$ cat src/rtl/fifo_uart_tx_if.sv
// fifo_uart_tx_if: FIFO read-side and serial-line signals of the UART transmitter.
interface fifo_uart_tx_if #(parameter int DATA_W = 8);
  logic              empty;
  logic [DATA_W-1:0] fifo_dout;
  logic              r_en;
  logic              tx;
  logic              busy;
  logic              tx_done;
  modport master (output empty, fifo_dout, input r_en, tx, busy, tx_done);
  modport slave  (input empty, fifo_dout, output r_en, tx, busy, tx_done);
endinterface

$ cat src/rtl/fifo_uart_tx.sv
// fifo_uart_tx: drains an async FIFO read port word by word into 8N1-style UART frames.
module fifo_uart_tx #(
  parameter int DATA_W       = 8,
  parameter int CLKS_PER_BIT = 16
) (
  input logic r_clk,
  input logic r_reset,
  fifo_uart_tx_if.slave bus
);
  localparam int BW = (CLKS_PER_BIT > 1) ? $clog2(CLKS_PER_BIT) : 1;
  localparam int CW = $clog2(DATA_W + 1);
  typedef enum logic [2:0] {IDLE, READ, LATCH, START, DATA, STOP} state_t;
  state_t            state;
  logic [BW-1:0]     baud;
  logic [CW-1:0]     bit_cnt;
  logic [DATA_W-1:0] shift;
  logic [DATA_W-1:0] shift_nx;
  logic              r_en;
  logic              tx;
  logic              busy;
  logic              tx_done;
  logic              baud_last;
  logic              bit_last;
  assign shift_nx  = shift >> 1;
  assign baud_last = baud == BW'(CLKS_PER_BIT - 1);
  assign bit_last  = bit_cnt == CW'(DATA_W - 1);
  // The start bit begins in LATCH (tx dropped at the end of READ), so LATCH is
  // baud slot 0 and START covers the remaining slots; this keeps the idle gap
  // between back-to-back frames at two cycles (IDLE, READ).
  always_ff @(posedge r_clk or posedge r_reset)
    if (r_reset) begin
      state   <= IDLE;
      r_en    <= 1'b0;
      tx      <= 1'b1;
      busy    <= 1'b0;
      tx_done <= 1'b0;
      baud    <= '0;
      bit_cnt <= '0;
      shift   <= '0;
    end else begin
      r_en    <= 1'b0;
      tx_done <= 1'b0;
      case (state)
        IDLE: if (!bus.empty) begin
          r_en  <= 1'b1;
          busy  <= 1'b1;
          state <= READ;
        end
        READ: begin
          tx    <= 1'b0;
          baud  <= '0;
          state <= LATCH;
        end
        LATCH: begin
          shift <= bus.fifo_dout;
          baud  <= BW'(1);
          state <= baud_last ? DATA : START;
          if (baud_last) begin
            baud    <= '0;
            bit_cnt <= '0;
            tx      <= bus.fifo_dout[0];
          end
        end
        START: begin
          baud <= baud_last ? '0 : baud + BW'(1);
          if (baud_last) begin
            bit_cnt <= '0;
            tx      <= shift[0];
            state   <= DATA;
          end
        end
        DATA: begin
          baud <= baud_last ? '0 : baud + BW'(1);
          if (baud_last) begin
            shift   <= shift_nx;
            bit_cnt <= bit_cnt + CW'(1);
            tx      <= bit_last ? 1'b1 : shift_nx[0];
            state   <= bit_last ? STOP : DATA;
          end
        end
        STOP: begin
          baud    <= baud_last ? '0 : baud + BW'(1);
          tx_done <= baud == BW'(CLKS_PER_BIT - 2);
          if (baud_last) begin
            busy  <= 1'b0;
            state <= IDLE;
          end
        end
        default: begin
          busy  <= 1'b0;
          tx    <= 1'b1;
          state <= IDLE;
        end
      endcase
    end
  assign bus.r_en    = r_en;
  assign bus.tx      = tx;
  assign bus.busy    = busy;
  assign bus.tx_done = tx_done;
endmodule
$ cat src/flat_wrapper.sv
// flat-port wrapper written by rule: the top's interface ports become plain ports
module fifo_uart_tx_flat 
#(
  parameter int DATA_W       = 8,
  parameter int CLKS_PER_BIT = 16
)
  (r_clk, r_reset, bus_empty, bus_fifo_dout, bus_r_en, bus_tx, bus_busy, bus_tx_done);
  fifo_uart_tx_if #(.DATA_W(DATA_W)) bus_i ();
  input logic r_clk;
  input logic r_reset;
  input wire logic [$bits(bus_i.empty)-1:0] bus_empty;
  input wire logic [$bits(bus_i.fifo_dout)-1:0] bus_fifo_dout;
  output wire logic [$bits(bus_i.r_en)-1:0] bus_r_en;
  output wire logic [$bits(bus_i.tx)-1:0] bus_tx;
  output wire logic [$bits(bus_i.busy)-1:0] bus_busy;
  output wire logic [$bits(bus_i.tx_done)-1:0] bus_tx_done;
  assign bus_i.empty = bus_empty;
  assign bus_i.fifo_dout = bus_fifo_dout;
  assign bus_r_en = bus_i.r_en;
  assign bus_tx = bus_i.tx;
  assign bus_busy = bus_i.busy;
  assign bus_tx_done = bus_i.tx_done;
  fifo_uart_tx #(.DATA_W(DATA_W), .CLKS_PER_BIT(CLKS_PER_BIT)) u_core (.r_clk(r_clk), .r_reset(r_reset), .bus(bus_i));
endmodule
$ cat config.mk
export PLATFORM = asap7
export DESIGN_NAME = fifo_uart_tx_flat
export DESIGN_NICKNAME = d
export VERILOG_FILES = /design/src/rtl/fifo_uart_tx_if.sv /design/src/rtl/fifo_uart_tx.sv /design/src/flat_wrapper.sv
export SDC_FILE = /design/constraint.sdc
export NUM_CORES = 1
export LEC_CHECK = 0
export ABC_AREA = 1
export BUFFER_PORTS_ARGS = -buffer_cell BUFx2_ASAP7_75t_R
export CAP_MARGIN = 25
export CORE_MARGIN = 2
export CORE_UTILIZATION = 35
export CORNER = TC
export CTS_BUF_LIST = BUFx4_ASAP7_75t_R
export DETAILED_ROUTE_END_ITERATION = 8
export PLACE_DENSITY = 0.64
export SETUP_SLACK_MARGIN = 50.0
export SYNTH_ARGS = -nofsm -noshare
export SYNTH_HDL_FRONTEND = slang
export SYNTH_SLANG_ARGS = --single-unit
$ cat constraint.sdc
# times in ps, capacitances in fF
create_clock -name r_clk -period 220 [get_ports r_clk]
set_input_delay 11 -clock r_clk [delete_from_list [all_inputs] [get_ports r_clk]]
set_output_delay 11 -clock r_clk [all_outputs]
set_load 10 [all_outputs]
# Word-level counts from Yosys, hierarchy flattened
# Cells that the tools add are included.
# op_classes
addsub	2
eq_ne	14
muxes	26
bitwise	2
n_reduce_logical	13
# ops
operator	count
case mux 3 bit (6 select lines)	1
case mux 8 bit (2 select lines)	1
2-to-1 mux 3 bit	5
2-to-1 mux 4 bit	3
case mux 4 bit (3 select lines)	1
2-to-1 mux 1 bit	11
!= test 2 x 1 -> 1 bit (second input constant)	5
adder 4 x 1 -> 4 bit (second input constant)	2
equality test 4 bit (second input constant)	2
2-to-1 mux 8 bit	1
case mux 4 bit (2 select lines)	1
AND reduction 4 bit	2
equality test 3 x 2 -> 1 bit (second input constant)	2
equality test 3 bit (second input constant)	2
AND reduction 3 bit	2
case mux 1 bit (5 select lines)	1
equality test 4 x 3 -> 1 bit (second input constant)	1
nonzero test 2 bit	2
OR reduction 2 bit	2
OR reduction 4 bit	1
equality test 3 x 1 -> 1 bit (second input constant)	1
logical NOT 3 bit	1
case mux 1 bit (3 select lines)	1
nonzero test 3 bit	1
other kinds (4)	5
# word_totals
register_bits	23
inputBits	11

# Longest topological paths before layout
# Gate-level depths: netlist (run 1).
# depth
word_depth	4
ltp_mapped	8
depth_no_buf	7

# Worst setup path after synthesis (run 1)
# OpenSTA, ideal clock, no wires.
# synth_path
path_kind	register -> register
start	register u_core.baud[0]
end	register u_core.shift[0]
arrival_time_ps	218.8
t_required_ps	191.7
setup_slack_ps	-27.1
stages_incl_launch_ff	7
n_path_buf	0
synth_period_minus_slack_ps	247.1
path_cell_list	DFFASRHQNx1 > NOR2x2 > NAND2x2 > NOR2x2 > NOR2x2 > NAND2x1 > OAI21x1
# synth_via
elab_chain_cells	3
# synth_lines
element	line	source
from (decl)	fifo_uart_tx.sv:14	logic [BW-1:0] baud;
from (signal assigned)	fifo_uart_tx.sv:65	baud <= baud_last ? '0 : baud + BW'(1);
from (signal assigned)	fifo_uart_tx.sv:73	baud <= baud_last ? '0 : baud + BW'(1);
from (signal assigned)	fifo_uart_tx.sv:82	baud <= baud_last ? '0 : baud + BW'(1);
equality test 4 bit	fifo_uart_tx.sv:25	assign baud_last = baud == BW'(CLKS_PER_BIT - 1);
!= test 2 x 1 -> 1 bit (no line)	n/a	
AND reduction 2 bit (no line)	n/a	
to (signal assigned)	fifo_uart_tx.sv:55	shift <= bus.fifo_dout;
to (signal assigned)	fifo_uart_tx.sv:75	shift <= shift_nx;
to (decl)	fifo_uart_tx.sv:16	logic [DATA_W-1:0] shift;
# No other way between the ends.
# A chain may end at the register's enable or synchronous reset.

# Worst setup path in the final report (run 1)
# layout_path
start	register u_core.state[0]
end	register u_core.busy (netlist: u_core.bus.busy)
# layout_via
elab_chain_cells	4
# layout_lines
element	line	source
from (decl)	fifo_uart_tx.sv:13	state_t state;
from (signal assigned)	fifo_uart_tx.sv:57	state <= baud_last ? DATA : START;
from (signal assigned)	fifo_uart_tx.sv:78	state <= bit_last ? STOP : DATA;
equality test 3 x 1 -> 1 bit (tied with other cells)	fifo_uart_tx.sv:43	case (state)
OR reduction 4 bit (no line)	n/a	
inverter 1 bit (no line)	n/a	
AND reduction 3 bit (no line)	n/a	
to (signal assigned)	fifo_uart_tx.sv:35	busy <= 1'b0;
to (signal assigned)	fifo_uart_tx.sv:46	busy <= 1'b1;
to (signal assigned)	fifo_uart_tx.sv:85	busy <= 1'b0;
to (decl)	fifo_uart_tx.sv:20	logic busy;
# Parallel ways exist; a longest one is shown, timed or not.

==> qor.yml, run 1 <==
critPathArrivalTime_ps: 283
grt_use_total: 0.0348
tns_ps: -80.3
drive_above_1_share: 0.459
post-place-ws_ps: -11.0
worst_pin_slew_ps: 92.3
gp_congestion: 0.530
synthSimpleGateAreaFrac: 0.283
synth.most_common_cell: "OAI21x1"
routed-via-count: 1661
grt_max_degree: 15
routed_via_density: 5.24
finalSetupViolations: 16
start_kind: "register"
crit_path_start: "u_core.state[0]"
firstDrtPassIters: 4
grt_pass1_vias: 1579
worstSetupPathType: "register to register"
synth.distinct_cells: 31
dp_hpwl_um: 316
synth_comb_area_leader: "simple AND/OR/NAND/NOR gates"
hp-start: "bus_fifo_dout[5]"
synth_area_um2: 22.5
wl_per_cell_um: 1.29
coreArea_um2: 62.2
clk_pin_slew_ps: 25
drtIter0Drc: 20
rsz0062_at_grt: "true"
clockRootBuffer: "BUFx4"
path_max_fanout: 4
cts_tree: "built"
hp-class: "input pin to register"
h-tree-depth: 1
yosysWarnings: 1
antenna_cells: 0
grt_pass1_wl_um: 690
synth_compound_area_frac: 0.218
syn_inst: 160
ys.flop_type: "DFFASRHQNx1"
die_y_um: 12.0
avgSynthCellArea_um2: 0.141
outcome: "finished with violations"
layout_min_cycle_time_ps: 232
slew_viol_final: 0
fin_crit_sh: 1.05
fin_util: 0.532
grt-ovfl-total: 0
ir_worst_vdd_mv: 5.59
yosysTopAreaCellShare: 0.388
ant_nets: 0
register_area_um2: 8.72
synth_seq_cells: 23
multi_input_area_um2: 12.0
p_leak_nw: 28.5
power_density_nw_per_um2: 25100
finalNetCount: 271
cp-end-kind: "register"
async_flop_share: 1.00
fp-row-count: 29
clock_latency_ps: 54
pin_count: 15
yosys-top-cells-count: "OAI21x1 (25), DFFASRHQNx1 (23), INVx1 (19)"
fillCellCount: 315
die_w_um: 12.0
clockBufferDepth: 2
slew_headroom: 0.712
timing.rr.start: "u_core.state[0]"
power.total_uw: 831
synth-adder-area-share: 0
cp_data_required_time_ps: 271
synth.area.top_cells: "DFFASRHQNx1 (39%), OAI21x1 (13%), NOR2x1 (5.8%)"
area_growth_pct: 47.2
timing.fmax_mhz: 4310
yosysTopAreaCell: "DFFASRHQNx1"
violations: "negative setup slack"
drc_errors: 0
initial_utilization: 0.362
portBuffers: 14
cts_buffers: 3
seq_area_frac_synth: 0.388
cap_violations: 0
cts_num_sinks: 23
setup_ws_ps: -11.8
wirelength_um: 410
dieArea_um2: 144
hold_viol_final: 0
synth-xor-area-share: 0.0143
finClkSkew_ps: 2.53
hold_ws_ps: 5.42
## area by class of cell
| class | count | area share |
|---|---|---|
| timing repair buffer | 78 | 0.234 |
| clock buffer | 4 | 0.0123 |
| tap | 58 | 0.0511 |
| tie | 23 | 0.0304 |
| sequential | 23 | 0.263 |
| multi-input combinational | 105 | 0.363 |
| inverter | 26 | 0.0454 |
## through the flow
step / instance area [um2] / cells
after floorplan: 23.6 / 182
after global placement: 28.9 / 282
after detailed placement: 28.9 / 282
after CTS: 32.0 / 309
after global routing: 33.1 / 317
final: 33.1 / 317
## path summary, 6_finish.rpt
check,endpoint,slack [ps],depth (start not counted)
hold reg to reg,u_core.shift[3],68,2
min in group asynchronous,u_core.shift[2],7,4
setup / recovery,u_core.bus.busy,-12,8
max in group asynchronous,u_core.state[0],141,5
hold / removal,u_core.shift[5],5,5
setup reg to reg,u_core.bus.busy,-12,8
## routing by layer
layer,part of all wire,routed length (um),track usage
M2,0.42,171,0.0757
M3,0.50,206,0.0711
M4,0.051,21,0.0121
M5,0.027,11,0.00942
M6,0,0,0
M7,0,0,0
## state kept, by name, summed over array words and instances (netlist names)
register	count
u_core.bus.busy	1
u_core.bus.tx_done	1
u_core.bus.r_en	1
u_core.state	3
u_core.bus.tx	1
u_core.bit_cnt	4
u_core.shift	8
u_core.baud	4
## worst max-delay path, stage by stage, from the launching register on
cell and delay [ps]:
DFFASRHQNx1 68, BUFx6f 30, NAND2x2 20, NOR2x1 20
NAND2x1 18, OAI21x1 20, BUFx6f 24, OAI21x1 15
OAI21x1 12
## cells in the final DEF (no fill, tap or decap), drive strengths merged, types with 2 or more instances in the layout
cell,count
AO22,2
NAND3,5
OA21,2
OAI21,25
INV,26
XOR2,2
TIEHI,23
OR3,5
BUF,82
NAND2,17
AOI21,5
DFFASRHQN,23
NOR2,21
AND2,5
AO21,7
AND3,3
## cells by family (layout without fill, tap and decap cells)
group | after synthesis | count (layout)
and+or+nand+nor | 60 | 60
AOI/OAI and AO/OA | 43 | 43
buffers and inverters | 31 | 108
DFF | 23 | 23
xor gates and xnor gates | 2 | 2
other | 1 | 23
## repair_timing
action / 4_1_cts / 5_1_grt
pin swaps: 11 / 10
setup buffers: 9 / 8
gates resized for setup: 21 / 5
hold buffers: 14 / 0
endpoints found under the hold margin: 19 / 0
setup endpoints to repair: 27 / 25
## power by group
group / total (mW) / switching (mW) / internal (mW) / leakage [nW]
Combinational: 0.572 / 0.299 / 0.273 / 24.4
Clock: 0.0711 / 0.0382 / 0.0329 / 0.477
Sequential: 0.188 / 0.0233 / 0.165 / 3.69
(Power assumes the default switching activity.)
==> run 2, diff against run 1 <==
--- a/config.mk
+++ b/config.mk
@@ -6,8 +6,8 @@
 export NUM_CORES = 1
 export LEC_CHECK = 0
 export ABC_AREA = 1
-export BUFFER_PORTS_ARGS = -buffer_cell BUFx2_ASAP7_75t_R
-export CAP_MARGIN = 25
+export BUFFER_PORTS_ARGS = -buffer_cell BUFx3_ASAP7_75t_R
+export CAP_MARGIN = 10
 export CORE_MARGIN = 2
 export CORE_UTILIZATION = 35
 export CORNER = TC
==> run 2 against run 1 <==
The flow still finishes with violations (negative setup slack). Via count shrank 0.48%. Die area unchanged. Count of clock-buffer cells in the layout did not move.
==> qor.yml, run 2 (synthesized netlist as in run 1, its figures left out) <==
setup_ws_ps: -7.61  # was -11.8 ps
routed-via-count: 1653  # was 1,661
wl_m2_um: 165  # was 171 um
grt_use_total: 0.0352  # was 0.0348
violations: "negative setup slack"  # unchanged
drc_errors: 0  # unchanged
fp-row-count: 29  # unchanged
start_kind: "register"  # unchanged
worstRegToRegCells: 8  # unchanged
place_area_um2: 29.1  # was 28.9 um2
routed_via_density: 5.26  # was 5.24
gp_congestion: 0.542  # was 0.530
die_w_um: 12.0  # unchanged
rsz0062_at_grt: "true"  # unchanged
grt_pass1_vias: 1589  # was 1,579
min_path_cells: 5  # unchanged
finalNetCount: 268  # was 271
dp_hpwl_um: 326  # was 316 um
largest_reg_flops: 8  # unchanged
ant_nets: 0  # unchanged
fillCellCount: 356  # was 315
path_max_fanout: 5  # was 4
fin_crit_sh: 1.03  # was 1.05
layout_common_cells: "BUFx3 (46), OAI21x1 (25), DFFASRHQNx1 (23), TIEHIx1 (23)"  # was BUFx3 (31), OAI21x1 (25), BUFx2 (24)
grt-ovfl-total: 0  # unchanged
reg_top3: "u_core.shift x8, u_core.baud x4, u_core.bit_cnt x4"  # unchanged
fin_area_um2: 32.2  # was 33.1 um2
timing.fmax_mhz: 4390  # was 4310 MHz
wl_m3_um: 202  # was 206 um
crit_top_cell: "OAI21x1"  # unchanged
cp_num_cells: 8  # unchanged
slew_headroom: 0.697  # was 0.712
h-tree-depth: 1  # unchanged
worstSetupPathType: "register to register"  # unchanged
max_stage_delay_ps: 66  # was 68 ps
cts_buffers: 3  # unchanged
m4_length_um: 25  # was 21 um
wirelength_um: 407  # was 410 um
clockRootBuffer: "BUFx4"  # unchanged
final_common_cell: "BUFx3"  # unchanged
hp-class: "input pin to register"  # unchanged
tns_ps: -49.0  # was -80.3 ps
slew_viol_final: 0  # unchanged
cp-end-kind: "register"  # unchanged
clockBufferDepth: 2  # unchanged
hold_viol_final: 0  # unchanged
antenna_cells: 0  # unchanged
wl_per_cell_um: 1.30  # was 1.29 um
outcome: "finished with violations"  # unchanged
fin_util: 0.519  # was 0.532
p_leak_nw: 27.0  # was 28.5 nW
cts_tree: "built"  # unchanged
die_y_um: 12.0  # unchanged
dieArea_um2: 144  # unchanged
drive_above_1_share: 0.441  # was 0.459
ir_worst_vdd_mv: 5.01  # was 5.59 mV
grt_pass1_wl_um: 691  # was 690 um
cts_num_sinks: 23  # unchanged
cp_data_required_time_ps: 258  # was 271 ps
finClkSkew_ps: 2.41  # was 2.53 ps
regMostFlops: "u_core.shift"  # unchanged
area_growth_pct: 43.4  # was 47.2%
cpLargestDelayFamily: "buffers and inverters"  # was flip-flops
portBuffers: 14  # unchanged
critPathArrivalTime_ps: 266  # was 283 ps
power_density_nw_per_um2: 24700  # was 25,100 nW/um2
post-place-ws_ps: -11.8  # was -11.0 ps
cp_cell_sequence: "BUFx6f > INVx6 > AND3x4 > INVx3 > OAI21x1 > BUFx3 > OAI21x1 > NAND2x1"  # was BUFx6f > NAND2x2 > NOR2x1 > NAND2x1 > OAI21x1 > BUFx6f > OAI21x1 > OAI21x1
clk_pin_slew_ps: 24  # was 25 ps
grt_max_degree: 13  # was 15
coreArea_um2: 62.2  # unchanged
clock_latency_ps: 53  # was 54 ps
firstDrtPassIters: 2  # was 4
cpMaxStageDelayCell: "DFFASRHQNx1"  # unchanged
finalSetupViolations: 13  # was 16
worst_pin_slew_ps: 97.0  # was 92.3 ps
pin_count: 15  # unchanged
cp_num_buf_inv: 4  # was 2
drtIter0Drc: 57  # was 20
layout_min_cycle_time_ps: 228  # was 232 ps
initial_utilization: 0.362  # unchanged
cap_violations: 0  # unchanged
power.total_uw: 796  # was 831 uW
run 2: cell types whose count changed in the layout (fill, tap and decap cells not counted), moves of 2 or more:
cell	previous run	this run
INVx3	1	3
BUFx6f	21	14
BUFx3	31	46
BUFx2	24	14
run 2: worst min-delay path, delay by kind of cell:
family          cells  cell delay [ps]
buf+inv             2               31
compound gates      2               24
simple gates        1                9
run 2: layer usage:
metal / vias to the layer above / global-route usage / share of wire
M1: 680 / - / -
M2: 904 / 0.0739 / 0.41
M3: 59 / 0.0730 / 0.50
M4: 10 / 0.0108 / 0.061
M5: 0 / 0.0127 / 0.034
M6: 0 / 0 / 0
M7: - / 0 / 0
run 2: final timing paths:
| path | start | to | slack [ps] |
|---|---|---|---|
| worst max-delay path | u_core.state[0] | u_core.state[1] | -8 |
| worst min register to register | u_core.shift[3] | u_core.shift[3] | 68 |
| min in group asynchronous | r_reset | u_core.shift[2] | 8 |
| worst max register to register | u_core.state[0] | u_core.state[1] | -8 |
| max in group asynchronous | r_reset | u_core.bus.r_en | 143 |
| worst min-delay path | bus_fifo_dout[6] | u_core.shift[6] | 5 |
run 2: metrics by stage:
stage / std cells / hold WS, ps
4_1_cts: 309 / 4.11
3_5_place_dp: 282 / 26.2
6_report: 314 / 4.87
5_1_grt: 314 / 4.92
3_3_place_gp: 282 / 25.9
2_1_floorplan: 182 / 7.37
run 2: final cells by class:
class                      count  area [um2]  share of cell area
timing repair buffer          75        7.20               0.223
tap                           58        1.69              0.0525
tie                           23        1.01              0.0312
sequential                    23        8.72               0.270
multi-input combinational    105        11.7               0.363
clock buffer                   4       0.408              0.0127
inverter                      26        1.50              0.0466
run 2: timing repair:
item,4_1_cts,5_1_grt
setup buffers,9,5
endpoints found under the hold margin,19,0
gates resized for setup,12,3
hold buffers,14,0
setup endpoints to repair,25,25
pin swaps,11,16
run 2: report_power, final:
| group | leakage [nW] | internal [mW] | switching (mW) |
|---|---|---|---|
| Sequential | 3.69 | 0.165 | 0.0231 |
| Combinational | 22.8 | 0.249 | 0.289 |
| Clock | 0.477 | 0.0328 | 0.0369 |
| Total | 27.0 | 0.447 | 0.349 |
